File: config.mk
export PLATFORM = asap7
export DESIGN_NAME = tnn_feature_packer
export DESIGN_NICKNAME = d
export VERILOG_FILES = /design/src/rtl/tnn_feature_packer.sv
export SDC_FILE = /design/constraint.sdc
export NUM_CORES = 1
export LEC_CHECK = 0
export BUFFER_PORTS_ARGS = -buffer_cell BUFx2_ASAP7_75t_R
export CELL_PAD_IN_SITES_DETAIL_PLACEMENT = 0
export CELL_PAD_IN_SITES_GLOBAL_PLACEMENT = 1
export CORE_ASPECT_RATIO = 1.2
export CORE_MARGIN = 1
export CORE_UTILIZATION = 35
export CORNER = BC
export DETAILED_ROUTE_END_ITERATION = 6
export GPL_TIMING_DRIVEN = 0
export PLACE_DENSITY = 0.62
export REMOVE_ABC_BUFFERS = 1
export SLEW_MARGIN = 10
export SYNTH_ARGS = -nofsm -noshare
export SYNTH_HDL_FRONTEND = slang
export SYNTH_SLANG_ARGS = --single-unit
File: constraint.sdc
# times in ps, capacitances in fF
create_clock -name clk -period 445 [get_ports clk]
set_input_delay 44.5 -clock clk [delete_from_list [all_inputs] [get_ports clk]]
set_output_delay 44.5 -clock clk [all_outputs]
set_load 0.5 [all_outputs]
File: src/rtl/tnn_feature_packer.sv
// -----------------------------------------------------------------------------
// tnn_feature_packer
//
// Streaming front end for the 2-bit-input TNN classifier cores. Raw feature
// samples arrive one per beat, are quantized to 2 bits against per-feature
// programmable thresholds, and are packed N_FEAT at a time into one vector that
// is handed to the classifier over a valid/ready interface.
//
// Parameters
//   IN_W    raw feature width (unsigned)
//   N_FEAT  features per frame (1..8); feature k lands in m_data[2k+1:2k]
//
// Ports
//   clk, rst        clock, synchronous active-high reset
//   s_valid/s_ready raw beat handshake
//   s_data          raw feature value
//   s_last          marks the final feature of a frame
//   m_valid/m_ready packed vector handshake
//   m_data          packed quantized vector
//   cfg_we          threshold write strobe
//   cfg_feat        feature index for the write
//   cfg_sel         threshold index 0..2 (3 is ignored)
//   cfg_thr         threshold value
//   err             one-cycle framing-error pulse
//   stat_frames     frames delivered (saturating)
//   stat_errs       frames dropped (saturating)
//
// Build option
//   TNN_PACKER_STATS_EN  when defined, stat_frames/stat_errs are live counters;
//                        otherwise they are tied to zero and no logic is built.
// -----------------------------------------------------------------------------
module tnn_feature_packer #(
  parameter int IN_W   = 8,
  parameter int N_FEAT = 5
) (
  input  logic                  clk,
  input  logic                  rst,
  input  logic                  s_valid,
  output logic                  s_ready,
  input  logic [IN_W-1:0]       s_data,
  input  logic                  s_last,
  output logic                  m_valid,
  input  logic                  m_ready,
  output logic [2*N_FEAT-1:0]   m_data,
  input  logic                  cfg_we,
  input  logic [2:0]            cfg_feat,
  input  logic [1:0]            cfg_sel,
  input  logic [IN_W-1:0]       cfg_thr,
  output logic                  err,
  output logic [15:0]           stat_frames,
  output logic [15:0]           stat_errs
);

  localparam logic [2:0]      LAST_SLOT = 3'(N_FEAT - 1);
  localparam logic [IN_W-1:0] T0_RST    = IN_W'(1) << (IN_W - 2);
  localparam logic [IN_W-1:0] T1_RST    = IN_W'(1) << (IN_W - 1);
  localparam logic [IN_W-1:0] T2_RST    = T0_RST | T1_RST;

  // Threshold table: thr[feature][index]
  logic [IN_W-1:0]     thr [N_FEAT][3];

  logic [2:0]          cnt;
  logic [2*N_FEAT-1:0] acc;
  logic [2*N_FEAT-1:0] merged;

  logic [IN_W-1:0]     t0, t1, t2;
  logic [1:0]          q;

  logic                accept;
  logic                at_last;
  logic                close_frame;
  logic                frame_err;

  // ---------------------------------------------------------------------------
  // Handshake / framing decode
  // ---------------------------------------------------------------------------
  assign at_last = (cnt == LAST_SLOT);

  // Only the closing beat needs the output register, so only it stalls.
  assign s_ready     = !(at_last && m_valid && !m_ready);
  assign accept      = s_valid && s_ready;
  assign close_frame = accept && at_last && s_last;
  assign frame_err   = accept && (s_last != at_last);

  // ---------------------------------------------------------------------------
  // Quantizer: thresholds of the current slot, sum of three compares
  // ---------------------------------------------------------------------------
  always_comb begin
    t0 = '0;
    t1 = '0;
    t2 = '0;
    for (int unsigned k = 0; k < N_FEAT; k++) begin
      if (cnt == 3'(k)) begin
        t0 = thr[k][0];
        t1 = thr[k][1];
        t2 = thr[k][2];
      end
    end
  end

  // Non-monotonic thresholds are allowed; the plain sum is still the code.
  assign q = {1'b0, (s_data >= t0)} + {1'b0, (s_data >= t1)} + {1'b0, (s_data >= t2)};

  // Accumulator with the current beat merged into slot cnt
  always_comb begin
    merged = acc;
    for (int unsigned k = 0; k < N_FEAT; k++) begin
      if (cnt == 3'(k)) begin
        merged[2*k +: 2] = q;
      end
    end
  end

  // ---------------------------------------------------------------------------
  // Threshold table
  // ---------------------------------------------------------------------------
  // Out-of-range feature indices and cfg_sel==3 match no entry and are dropped.
  always_ff @(posedge clk) begin
    if (rst) begin
      for (int unsigned k = 0; k < N_FEAT; k++) begin
        thr[k][0] <= T0_RST;
        thr[k][1] <= T1_RST;
        thr[k][2] <= T2_RST;
      end
    end else if (cfg_we) begin
      for (int unsigned k = 0; k < N_FEAT; k++) begin
        for (int unsigned s = 0; s < 3; s++) begin
          if (cfg_feat == 3'(k) && cfg_sel == 2'(s)) begin
            thr[k][s] <= cfg_thr;
          end
        end
      end
    end
  end

  // ---------------------------------------------------------------------------
  // Collection side: slot counter and accumulator
  // ---------------------------------------------------------------------------
  always_ff @(posedge clk) begin
    if (rst) begin
      cnt <= '0;
      acc <= '0;
      err <= 1'b0;
    end else begin
      err <= 1'b0;
      if (accept) begin
        if (frame_err) begin
          cnt <= '0;
          acc <= '0;
          err <= 1'b1;
        end else if (close_frame) begin
          cnt <= '0;
          acc <= '0;
        end else begin
          cnt <= cnt + 3'd1;
          acc <= merged;
        end
      end
    end
  end

  // ---------------------------------------------------------------------------
  // Output register (second buffer)
  // ---------------------------------------------------------------------------
  // close_frame can only occur when the register is empty or being drained in
  // the same cycle (s_ready guarantees it), so loading takes priority.
  always_ff @(posedge clk) begin
    if (rst) begin
      m_valid <= 1'b0;
      m_data  <= '0;
    end else if (close_frame) begin
      m_valid <= 1'b1;
      m_data  <= merged;
    end else if (m_valid && m_ready) begin
      m_valid <= 1'b0;
    end
  end

  // ---------------------------------------------------------------------------
  // Statistics
  // ---------------------------------------------------------------------------
`ifdef TNN_PACKER_STATS_EN
  always_ff @(posedge clk) begin
    if (rst) begin
      stat_frames <= '0;
      stat_errs   <= '0;
    end else begin
      if (m_valid && m_ready && stat_frames != '1) begin
        stat_frames <= stat_frames + 16'd1;
      end
      if (err && stat_errs != '1) begin
        stat_errs <= stat_errs + 16'd1;
      end
    end
  end
`else
  assign stat_frames = '0;
  assign stat_errs   = '0;
`endif

endmodule

==> results.md, run 1 <==
- Gr ovfl total: 0
- Final ANT Viol Nets: 0
- Top Ports: 72
- PD cells: 10,480 nW/um2
- First-pass GRT wire length: 3694 um
- CP max stage cell: DFFHQNx3
- Critical path type: flip-flop to flip-flop
- Area leader, netlist: DFFHQNx1
- Rows: 71
- Async SR Flop Fraction: 0
- Total power: 1.232 mW
- Internal power: 0.9479 mW
- TritonCTS clock tree: done
- Req. time, crit path: 493 ps
- Critical path peak fanout: 31
- Final hold viol count: 0
- Worst-path cell chain: INVx3 > NAND2x1 > OA211x2 > AO33x2 > AO31x2 > AO222x2 > AOI21x1 > FAx1 > BUFx3 > NAND2x1 > OA211x2 > AOI211x1
- Ys flop type: DFFHQNx1
- DIE AREA: 390.2 um2
- Hold crit path type: input pin to flip-flop
- GR Util All Layers: 0.07780
- Gate Count Post-Synth: 840
- First-pass iteration count of the detailed router: 4
- Cts hold-fix bufs: 0
- Longest Clk Path Bufs: 2
- WP data arrival: 465 ps
- Post-Layout Inst Area: 117.6 um2
- Worst vdd ir: 0.003985 V
- Logic pwr share: 0.104
- Mapped Area: 110.2 um2
- Flop pwr share: 0.410
- Critical Path Max Stage Delay: 84 ps
- Post-DR vias/cell: 7.369
- Fin worst setup slack: 28.06 ps
- Total core area: 309.5 um2
- Post-synth top area share: 0.3783
- Ys Warns: 2
- Switch share: 0.2304
- Die W: 18.20 um
- Leak: 78.81 nW
- Clock share of power: 0.486
- Clk_skew: 3.808 ps
- Endpoint class of the critical path: flip-flop
- Avg WL per Cell: 2.558 um
- Unrepaired setup endpoints after global routing: no
- IO Port Bufs: 39
- Vias: 7,229
- Die height: 21.44 um
- Final Cycle Share: 0.9369
- Clk Latency, worst-skew pair: 63 ps
- Clock-pin slew on the worst setup and hold paths: 12 ps
- Fin crit period: 416.9 ps
- Status: finished, final reports clean
- TritonCTS Buffers: 17
- Starting Density: 0.3562
- H-Tree Level Count: 4
- Relative slew slack: 0.4638
- Max_cap viols: 0
- Yosys reg bits: 143
- Routed wire length: 2509 um
- Pin count of the biggest net entering global routing: 55
- Buf+Inv Stages, Crit Path: 2
- DP Worst Slack: -198.4 ps
- CTS Sinks: 143
- Setup TNS: 0 ps
- Worst path top cell family by delay: compound AO/OA/AOI/OAI gates
- Ant diodes: 0
- Most area-consuming cells after synthesis: DFFHQNx1, OA21x2, OAI21x1, BUFx2, AO21x1
- Critical Path Source Type: flip-flop
- Area grow syn2layout: 6.666%
- Vias in the first global route: 6,585
- F_max: 2398 MHz
- Max Slew Vio Count: 0
- Worst-margin pin slew: 171.6 ps
- Avg Cell Area, Syn: 0.1312 um2
- Final setup viols: 0
- 1st-iter DRT viols: 173
- Root Buffer: BUFx4
- Routability-driven placement congestion ratio: 0.5475
- Register area share after synthesis: 0.3783
- Fill cells: 1,515
- Area after DPL: 110.6 um2
- DRC Markers: 0
- DP HPWL: 1633 um
- Share of cells above drive strength 1: 0.3981
- Post-synth cell types: 43
- Nets: 854
- Hold WS: 6.406 ps
- Sw power: 0.2839 mW
cell usage in the layout (no fill, tap or decap), types with 3 or more instances in the layout:
master / instances
OA21x2: 119
INVx1: 65
TIELOx1: 32
OR3x1: 42
BUFx4f: 3
OAI21x1: 95
BUFx10: 16
OA33x2: 10
OA22x2: 8
OAI22x1: 4
AOI211x1: 4
AO31x2: 7
OR4x1: 16
BUFx12: 7
MAJx2: 5
AND2x2: 41
NAND3x1: 4
NAND2x2: 4
AO32x1: 7
INVx3: 5
AND3x1: 14
XNOR2x2: 5
BUFx2: 38
DFFHQNx3: 3
OA211x2: 24
NAND2x1: 15
OR2x2: 13
AO21x1: 48
XOR2x2: 4
NOR2x1: 8
OA222x2: 5
DFFHQNx1: 140
power groups by stage:
stage	Combinational, mW	Sequential [mW]	Clock [mW]
2_1_floorplan	0.0828	0.518	0
3_3_place_gp	0.122	0.520	0
3_5_place_dp	0.124	0.520	0
4_1_cts	0.129	0.505	0.604
5_1_grt	0.134	0.505	0.617
6_report	0.128	0.505	0.599
area by class of cell:
type | instances | area, um2 | area share
inverter | 68 | 3.047 | 0.02591
clock inverter | 3 | 0.2187 | 0.001860
timing repair buffer | 44 | 3.835 | 0.03261
tie | 32 | 1.400 | 0.01190
clock buffer | 29 | 6.226 | 0.05294
tap | 142 | 4.141 | 0.03521
sequential | 143 | 41.79 | 0.3554
multi-input combinational | 520 | 56.93 | 0.4842
cells in the mapped netlist (10+ instances only):
cell        n
OR2x2      13
BUFx2     100
NAND2x1    16
OA33x2     10
OA211x2    24
OA21x2    119
INVx1      67
OAI21x1    95
DFFHQNx1  143
OR4x1      16
AND2x2     41
AND3x1     14
OR3x1      42
AO21x1     48
cell families after synthesis:
kind of cell    Yosys count  synth area share
fa+ha+maj                 6          0.007803
flops                   143            0.3783
simple gates            163            0.1391
xor+xnor                  9           0.01309
other cells               1         0.0003968
buf+inv                 176            0.1054
compound gates          342            0.3559
path summary, 6_finish.rpt:
path | from | endpoint | slack [ps] | cells past startpoint
setup reg to reg | cnt[0] | m_data[4] | 28 | 12
setup / recovery | cnt[0] | m_data[4] | 28 | 12
hold / removal | m_ready | m_valid | 6 | 3
hold reg to reg | m_data[6] | m_data[6] | 40 | 1
repair_timing:
action | in CTS | in global routing
endpoints found under the setup margin | 16 | 0
resized for setup | 11 | 0
setup buffers | 3 | 0
tightest hold or removal path: cells and delay by family:
family | cells | cell delay, ps
AND/OR/NAND/NOR | 1 | 9
AO/OA/AOI/OAI | 1 | 17
buffers and inverters | 1 | 10
registers in the layout, indices dropped and copies added (netlist names):
name,cells
cnt,3
m_valid,1
err,1
thr,120
m_data,10
acc,8
layer usage:
layer / vias to the layer above / wire (um) / global-route usage
M1: 2865 / - / -
M2: 4063 / 1066 / 0.1811
M3: 251 / 1245 / 0.1590
M4: 50 / 144 / 0.02006
M5: 0 / 51 / 0.01731
M6: 0 / 0 / 0
M7: - / 0 / 0
through the flow:
step,util,instances
after floorplan,-,763
after global placement,0.3552,944
after detailed placement,0.3574,946
after CTS,0.3799,981
after global routing,0.3799,981
final,0.3799,981
(Power assumes the default switching activity.)
==> run 2: changes to the inputs <==
--- a/config.mk
+++ b/config.mk
@@ -14,7 +14,7 @@
 export CORNER = BC
 export DETAILED_ROUTE_END_ITERATION = 6
 export GPL_TIMING_DRIVEN = 0
-export PLACE_DENSITY = 0.62
+export PLACE_DENSITY_LB_ADDON = 0.1
 export REMOVE_ABC_BUFFERS = 1
 export SLEW_MARGIN = 10
 export SYNTH_ARGS = -nofsm -noshare
==> run 2 against run 1 <==
Net effect: highest routed layer unchanged; largest power group unchanged; via count is 6.3% higher; count of clock-buffer cells in the layout decreased by 4; sequential power barely moved; flip-flop and latch count is the same; setup slack gained 6.3 ps; first-iteration DRC count down 9.8%; largest cell class unchanged; sequential share of layout area decreased by 0.066 points; hold slack got worse by 1.9 ps; utilization up 0.071 points; final area grew 0.19%.
==> results.md, run 2 (synthesized netlist as in run 1, its figures left out) <==
- Status: finished, final reports clean
- Rows: 71
- Worst vdd ir: 0.003390 V
- Fill cells: 1,475
- Most common cell after layout, fill and taps aside: DFFHQNx1
- DRC Markers: 0
- TritonCTS clock tree: done
- Vias in the first global route: 7,044
- Routability-driven placement congestion ratio: 0.5394
- DP HPWL: 1787 um
- Routed wire length: 2689 um
- Hold crit path type: input pin to flip-flop
- Switch share: 0.2399
- H-Tree Level Count: 4
- Final ANT Viol Nets: 0
- Fin crit period: 410.7 ps
- Clock share of power: 0.489
- Starting Density: 0.3562
- PD cells: 10,540 nW/um2
- Clk_skew: 4.818 ps
- Leak: 79.09 nW
- Top Registers: thr: 120 flops, m_data: 10 flops, acc: 8 flops
- Pin count of the biggest net entering global routing: 45
- Endpoint class of the critical path: flip-flop
- Final Cycle Share: 0.9229
- Max Slew Vio Count: 0
- Final setup viols: 0
- Clk Latency, worst-skew pair: 64 ps
- 1st-iter DRT viols: 156
- Critical path type: flip-flop to flip-flop
- Flip-flop count of the largest register after layout: 120
- Biggest register: thr
- IO Port Bufs: 39
- Logic pwr share: 0.105
- Unrepaired setup endpoints after global routing: no
- Vias: 7,688
- Req. time, crit path: 494 ps
- Flop pwr share: 0.406
- First-pass GRT wire length: 4006 um
- Total core area: 309.5 um2
- GR Util All Layers: 0.08432
- DP Worst Slack: -211.5 ps
- DIE AREA: 390.2 um2
- Internal power: 0.9440 mW
- Fin worst setup slack: 34.32 ps
- Area grow syn2layout: 6.864%
- Commonest cells after routing, fill and taps aside: DFFHQNx1, OA21x2, OAI21x1
- Share of cells above drive strength 1: 0.3993
- WP data arrival: 460 ps
- Critical Path Max Stage Delay: 87 ps
- First-pass iteration count of the detailed router: 4
- CTS Sinks: 143
- Die W: 18.20 um
- CP max stage cell: DFFHQNx3
- F_max: 2435 MHz
- Critical path peak fanout: 31
- Worst-path cell chain: INVx4 > NAND2x1 > OA211x2 > AO33x2 > AO31x2 > AO222x2 > AOI21x1 > FAx1 > BUFx3 > NAND2x1 > OA211x2 > AOI211x1
- Die height: 21.44 um
- Relative slew slack: 0.4490
- TritonCTS Buffers: 17
- Worst-margin pin slew: 176.3 ps
- Avg WL per Cell: 2.741 um
- Longest Clk Path Bufs: 2
- Buf+Inv Stages, Crit Path: 2
- Critical Path Source Type: flip-flop
- Gr ovfl total: 0
- Ant diodes: 0
- Max_cap viols: 0
- Worst path top cell family by delay: compound AO/OA/AOI/OAI gates
- Total power: 1.242 mW
- Sw power: 0.2980 mW
- Final hold viol count: 0
- Top Ports: 72
- Post-DR vias/cell: 7.837
- Fin util: 0.3806
- Nets: 854
- Root Buffer: BUFx4
- Setup TNS: 0 ps
- Clock-pin slew on the worst setup and hold paths: 15 ps
## run 2: cell types whose count changed in the layout (fill, tap and decap cells not counted), sizes merged
| cell | previous run | this run |
|---|---|---|
| INV | 71 | 75 |
| BUF | 73 | 69 |
## run 2: per-layer routing
layer | track usage | vias up | routed length (um)
M3 | 0.1798 | 423 | 1395
M5 | 0.01711 | 0 | 52
M2 | 0.1880 | 4353 | 1056
M1 | - | 2864 | -
M7 | 0 | - | 0
M4 | 0.02229 | 48 | 185
M6 | 0 | 0 | 0
## run 2: final cells by class
cell class,instances,area (um2),area share
Multi-Input combinational cell,520,56.99,0.4838
Sequential cell,143,41.79,0.3547
Clock buffer,25,5.934,0.05037
Tap cell,142,4.141,0.03515
Timing Repair Buffer,44,3.878,0.03292
Inverter,68,3.062,0.02599
Tie cell,32,1.400,0.01188
Clock inverter,7,0.6124,0.005198
## run 2: power by group through the flow
stage	registers [mW]	clock network, mW	logic, mW
6_report	0.504	0.607	0.131
5_1_grt	0.505	0.628	0.137
4_1_cts	0.505	0.612	0.126
3_5_place_dp	0.520	0	0.126
3_3_place_gp	0.520	0	0.123
2_1_floorplan	0.518	0	0.0828
## run 2: worst register-to-register path, delay by kind of cell, from the launching register on
family,cells,stage delay [ps]
AO/OA/AOI/OAI,7,159
adder cells (fa/ha/maj),1,31
buffers and inverters,2,70
flip-flops,1,87
AND/OR/NAND/NOR,2,49
## run 2: worst paths after layout
check | startpoint | slack (ps) | end | depth (start not counted)
setup / recovery | cnt[0] | 34 | m_data[4] | 12
hold / removal | m_ready | 4 | m_valid | 3
setup reg to reg | cnt[0] | 34 | m_data[4] | 12
hold reg to reg | m_data[7] | 40 | m_data[7] | 1
## run 2: repair_timing
| action | CTS | global route |
|---|---|---|
| hold buffers | 0 | 0 |
| endpoints found under the setup margin | 17 | 7 |
| resized for setup | 13 | 0 |
| pin swaps | 1 | 1 |
| setup buffers | 1 | 2 |
## run 2: metrics by stage
stage | hold slack, ps | cell area [um2] | std cells
2_1_floorplan | 38.79 | 103.0 | 763
3_3_place_gp | 40.34 | 109.9 | 944
6_report | 4.480 | 117.8 | 981
5_1_grt | 1.956 | 117.8 | 981
4_1_cts | 3.280 | 117.5 | 979
3_5_place_dp | 40.30 | 110.6 | 946
==> run 3: changes to the inputs <==
--- a/config.mk
+++ b/config.mk
@@ -10,7 +10,7 @@
 export CELL_PAD_IN_SITES_GLOBAL_PLACEMENT = 1
 export CORE_ASPECT_RATIO = 1.2
 export CORE_MARGIN = 1
-export CORE_UTILIZATION = 35
+export CORE_UTILIZATION = 48
 export CORNER = BC
 export DETAILED_ROUTE_END_ITERATION = 6
 export GPL_TIMING_DRIVEN = 0
==> run 3 against run 2 <==
Net effect: sequential share of layout area rose by 0.71 points; register-to-register slack barely moved; critical path depth did not move; flip-flop and latch count did not move; combinational power barely moved; clock power fell by 21%; sequential power barely moved; largest cell class unchanged; largest power group is now sequential cells.
==> results.md, run 3 (synthesized netlist as in run 1, its figures left out) <==
- Rows: 61
- GR Util All Layers: 0.1012
- M3 routed WL: 1274 um
- Req. time, crit path: 493 ps
- Logic pwr share: 0.115
- Routability-driven placement congestion ratio: 0.5487
- Max Slew Vio Count: 0
- Routed wire length: 2433 um
- Placed instance count: 926
- Worst r2r dst: m_data[6]
- Critical path peak fanout: 34
- Clock-pin slew on the worst setup and hold paths: 12 ps
- TritonCTS Buffers: 17
- Setup TNS: 0 ps
- Highest Signal Layer: M7
- Die W: 15.83 um
- Area after DPL: 110.0 um2
- Top Ports: 72
- Final setup viols: 0
- M4 WL: 174 um
- Share of cells above drive strength 1: 0.3955
- 1st-iter DRT viols: 177
- Critical path type: flip-flop to flip-flop
- DIE AREA: 294.5 um2
- Relative slew slack: 0.4808
- Worst-margin pin slew: 166.1 ps
- Die height: 18.60 um
- FF-to-FF setup slack: 34 ps
- H-Tree Level Count: 4
- Root Buffer: BUFx4
- Critical Path Source Type: flip-flop
- Nets: 854
- DRC Markers: 0
- Fill cells: 1,195
- M2 WL: 922 um
- Post-DR vias/cell: 7.868
- Worst vdd ir: 0.003211 V
- Clock share of power: 0.432
- Commonest cells after routing, fill and taps aside: DFFHQNx1, OA21x2, OAI21x1
- F_max: 2433 MHz
- Total power: 1.114 mW
- Avg WL per Cell: 2.537 um
- Unrepaired setup endpoints after global routing: no
- First-pass iteration count of the detailed router: 4
- Most common cell after layout, fill and taps aside: DFFHQNx1
- Clk Latency, worst-skew pair: 63 ps
- Hold crit path type: input pin to flip-flop
- Internal power: 0.8321 mW
- Area occupied by multi-input gates: 56.88 um2
- Post-Layout Inst Area: 115.5 um2
- Sequential cell area: 41.77 um2
- TritonCTS clock tree: done
- Worst r2r src: cnt[1]
- Switch share: 0.2533
- Pin count of the biggest net entering global routing: 48
- WP data arrival: 459 ps
- Vias in the first global route: 7,141
- Ant diodes: 0
- Top Registers: thr: 120 flops, m_data: 10 flops, acc: 8 flops
- Min-delay src: m_ready
- Longest Clk Path Bufs: 2
- Flop pwr share: 0.453
- Total core area: 226.8 um2
- Non-Filler Instances: 959
- Fin crit period: 411.0 ps
- Status: finished, final reports clean
- Flip-flop count of the largest register after layout: 120
- Clk_skew: 4.517 ps
- Starting Density: 0.4861
- First-pass GRT wire length: 3724 um
- Worst Setup SP: cnt[1]
- Leak: 77.15 nW
- Biggest register: thr
- IO Port Bufs: 39
- CTS Sinks: 143
- Vias: 7,545
- Final ANT Viol Nets: 0
- Cts hold-fix bufs: 0
- Sw power: 0.2823 mW
- Fin util: 0.5091
- Gr ovfl total: 0
- Endpoint class of the critical path: flip-flop
- Final Cycle Share: 0.9235
- R2R depth: 12
- Crit path capture: m_data[6]
- Area grow syn2layout: 4.735%
- Final hold viol count: 0
- DP HPWL: 1612 um
- PD cells: 9653 nW/um2
- Max_cap viols: 0
## run 3: changes by cell type in the layout (fill, tap and decap cells not counted), sizes merged
cell  delta
BUF      -3
INV      +1
## run 3: area by class of cell
cell class / count / area share
Multi-Input combinational cell: 520 / 0.4926
Sequential cell: 143 / 0.3618
Clock buffer: 22 / 0.03763
Timing Repair Buffer: 44 / 0.03308
Tap cell: 122 / 0.03081
Inverter: 68 / 0.02639
Tie cell: 32 / 0.01212
Clock inverter: 8 / 0.005556
## run 3: worst min path at each step
stage	endpoint	slack, ps	cells after the start
6_report	m_valid	6	3
5_1_grt	m_valid	3	3
4_1_cts	m_valid	6	3
3_5_place_dp	m_data[4]	41	1
3_3_place_gp	m_data[4]	40	1
2_1_floorplan	m_data[4]	39	1
## run 3: timing repair
action                     4_1_cts  5_1_grt
resized for setup                9        0
hold endpoints to repair         0        0
setup endpoints to repair       16        0
setup buffers                    3        0
## run 3: power groups by stage
stage,logic [mW],clock network (mW),registers [mW]
after floorplan,0.0828,0,0.518
after global placement,0.120,0,0.519
after detailed placement,0.124,0,0.520
after CTS,0.128,0.485,0.505
after global routing,0.134,0.499,0.505
final,0.128,0.482,0.505
## run 3: routing by layer
layer	global-route usage	up-vias
M1	-	2862
M2	0.2249	4247
M3	0.2182	372
M4	0.02187	60
M5	0.02413	2
M6	0	2
M7	0.001159	-
## run 3: critical path, stage by stage, from the launching register on
cell	delay [ps]
DFFHQNx2	92
NAND2x1	62
AO211x2	34
OA211x2	21
XOR2x2	19
OA211x2	25
AO21x1	18
AOI21x1	14
FAx1	33
BUFx3	23
NAND2x1	7
OA211x2	28
AOI211x1	11
## run 3: per-stage QoR
stage | setup WS, ps | hold slack (ps)
final | 34.04 | 6.242
after global routing | 19.09 | 3.303
after CTS | 35.96 | 5.784
after detailed placement | -197.1 | 40.72
after global placement | -187.6 | 40.12
after floorplan | -55.03 | 38.79
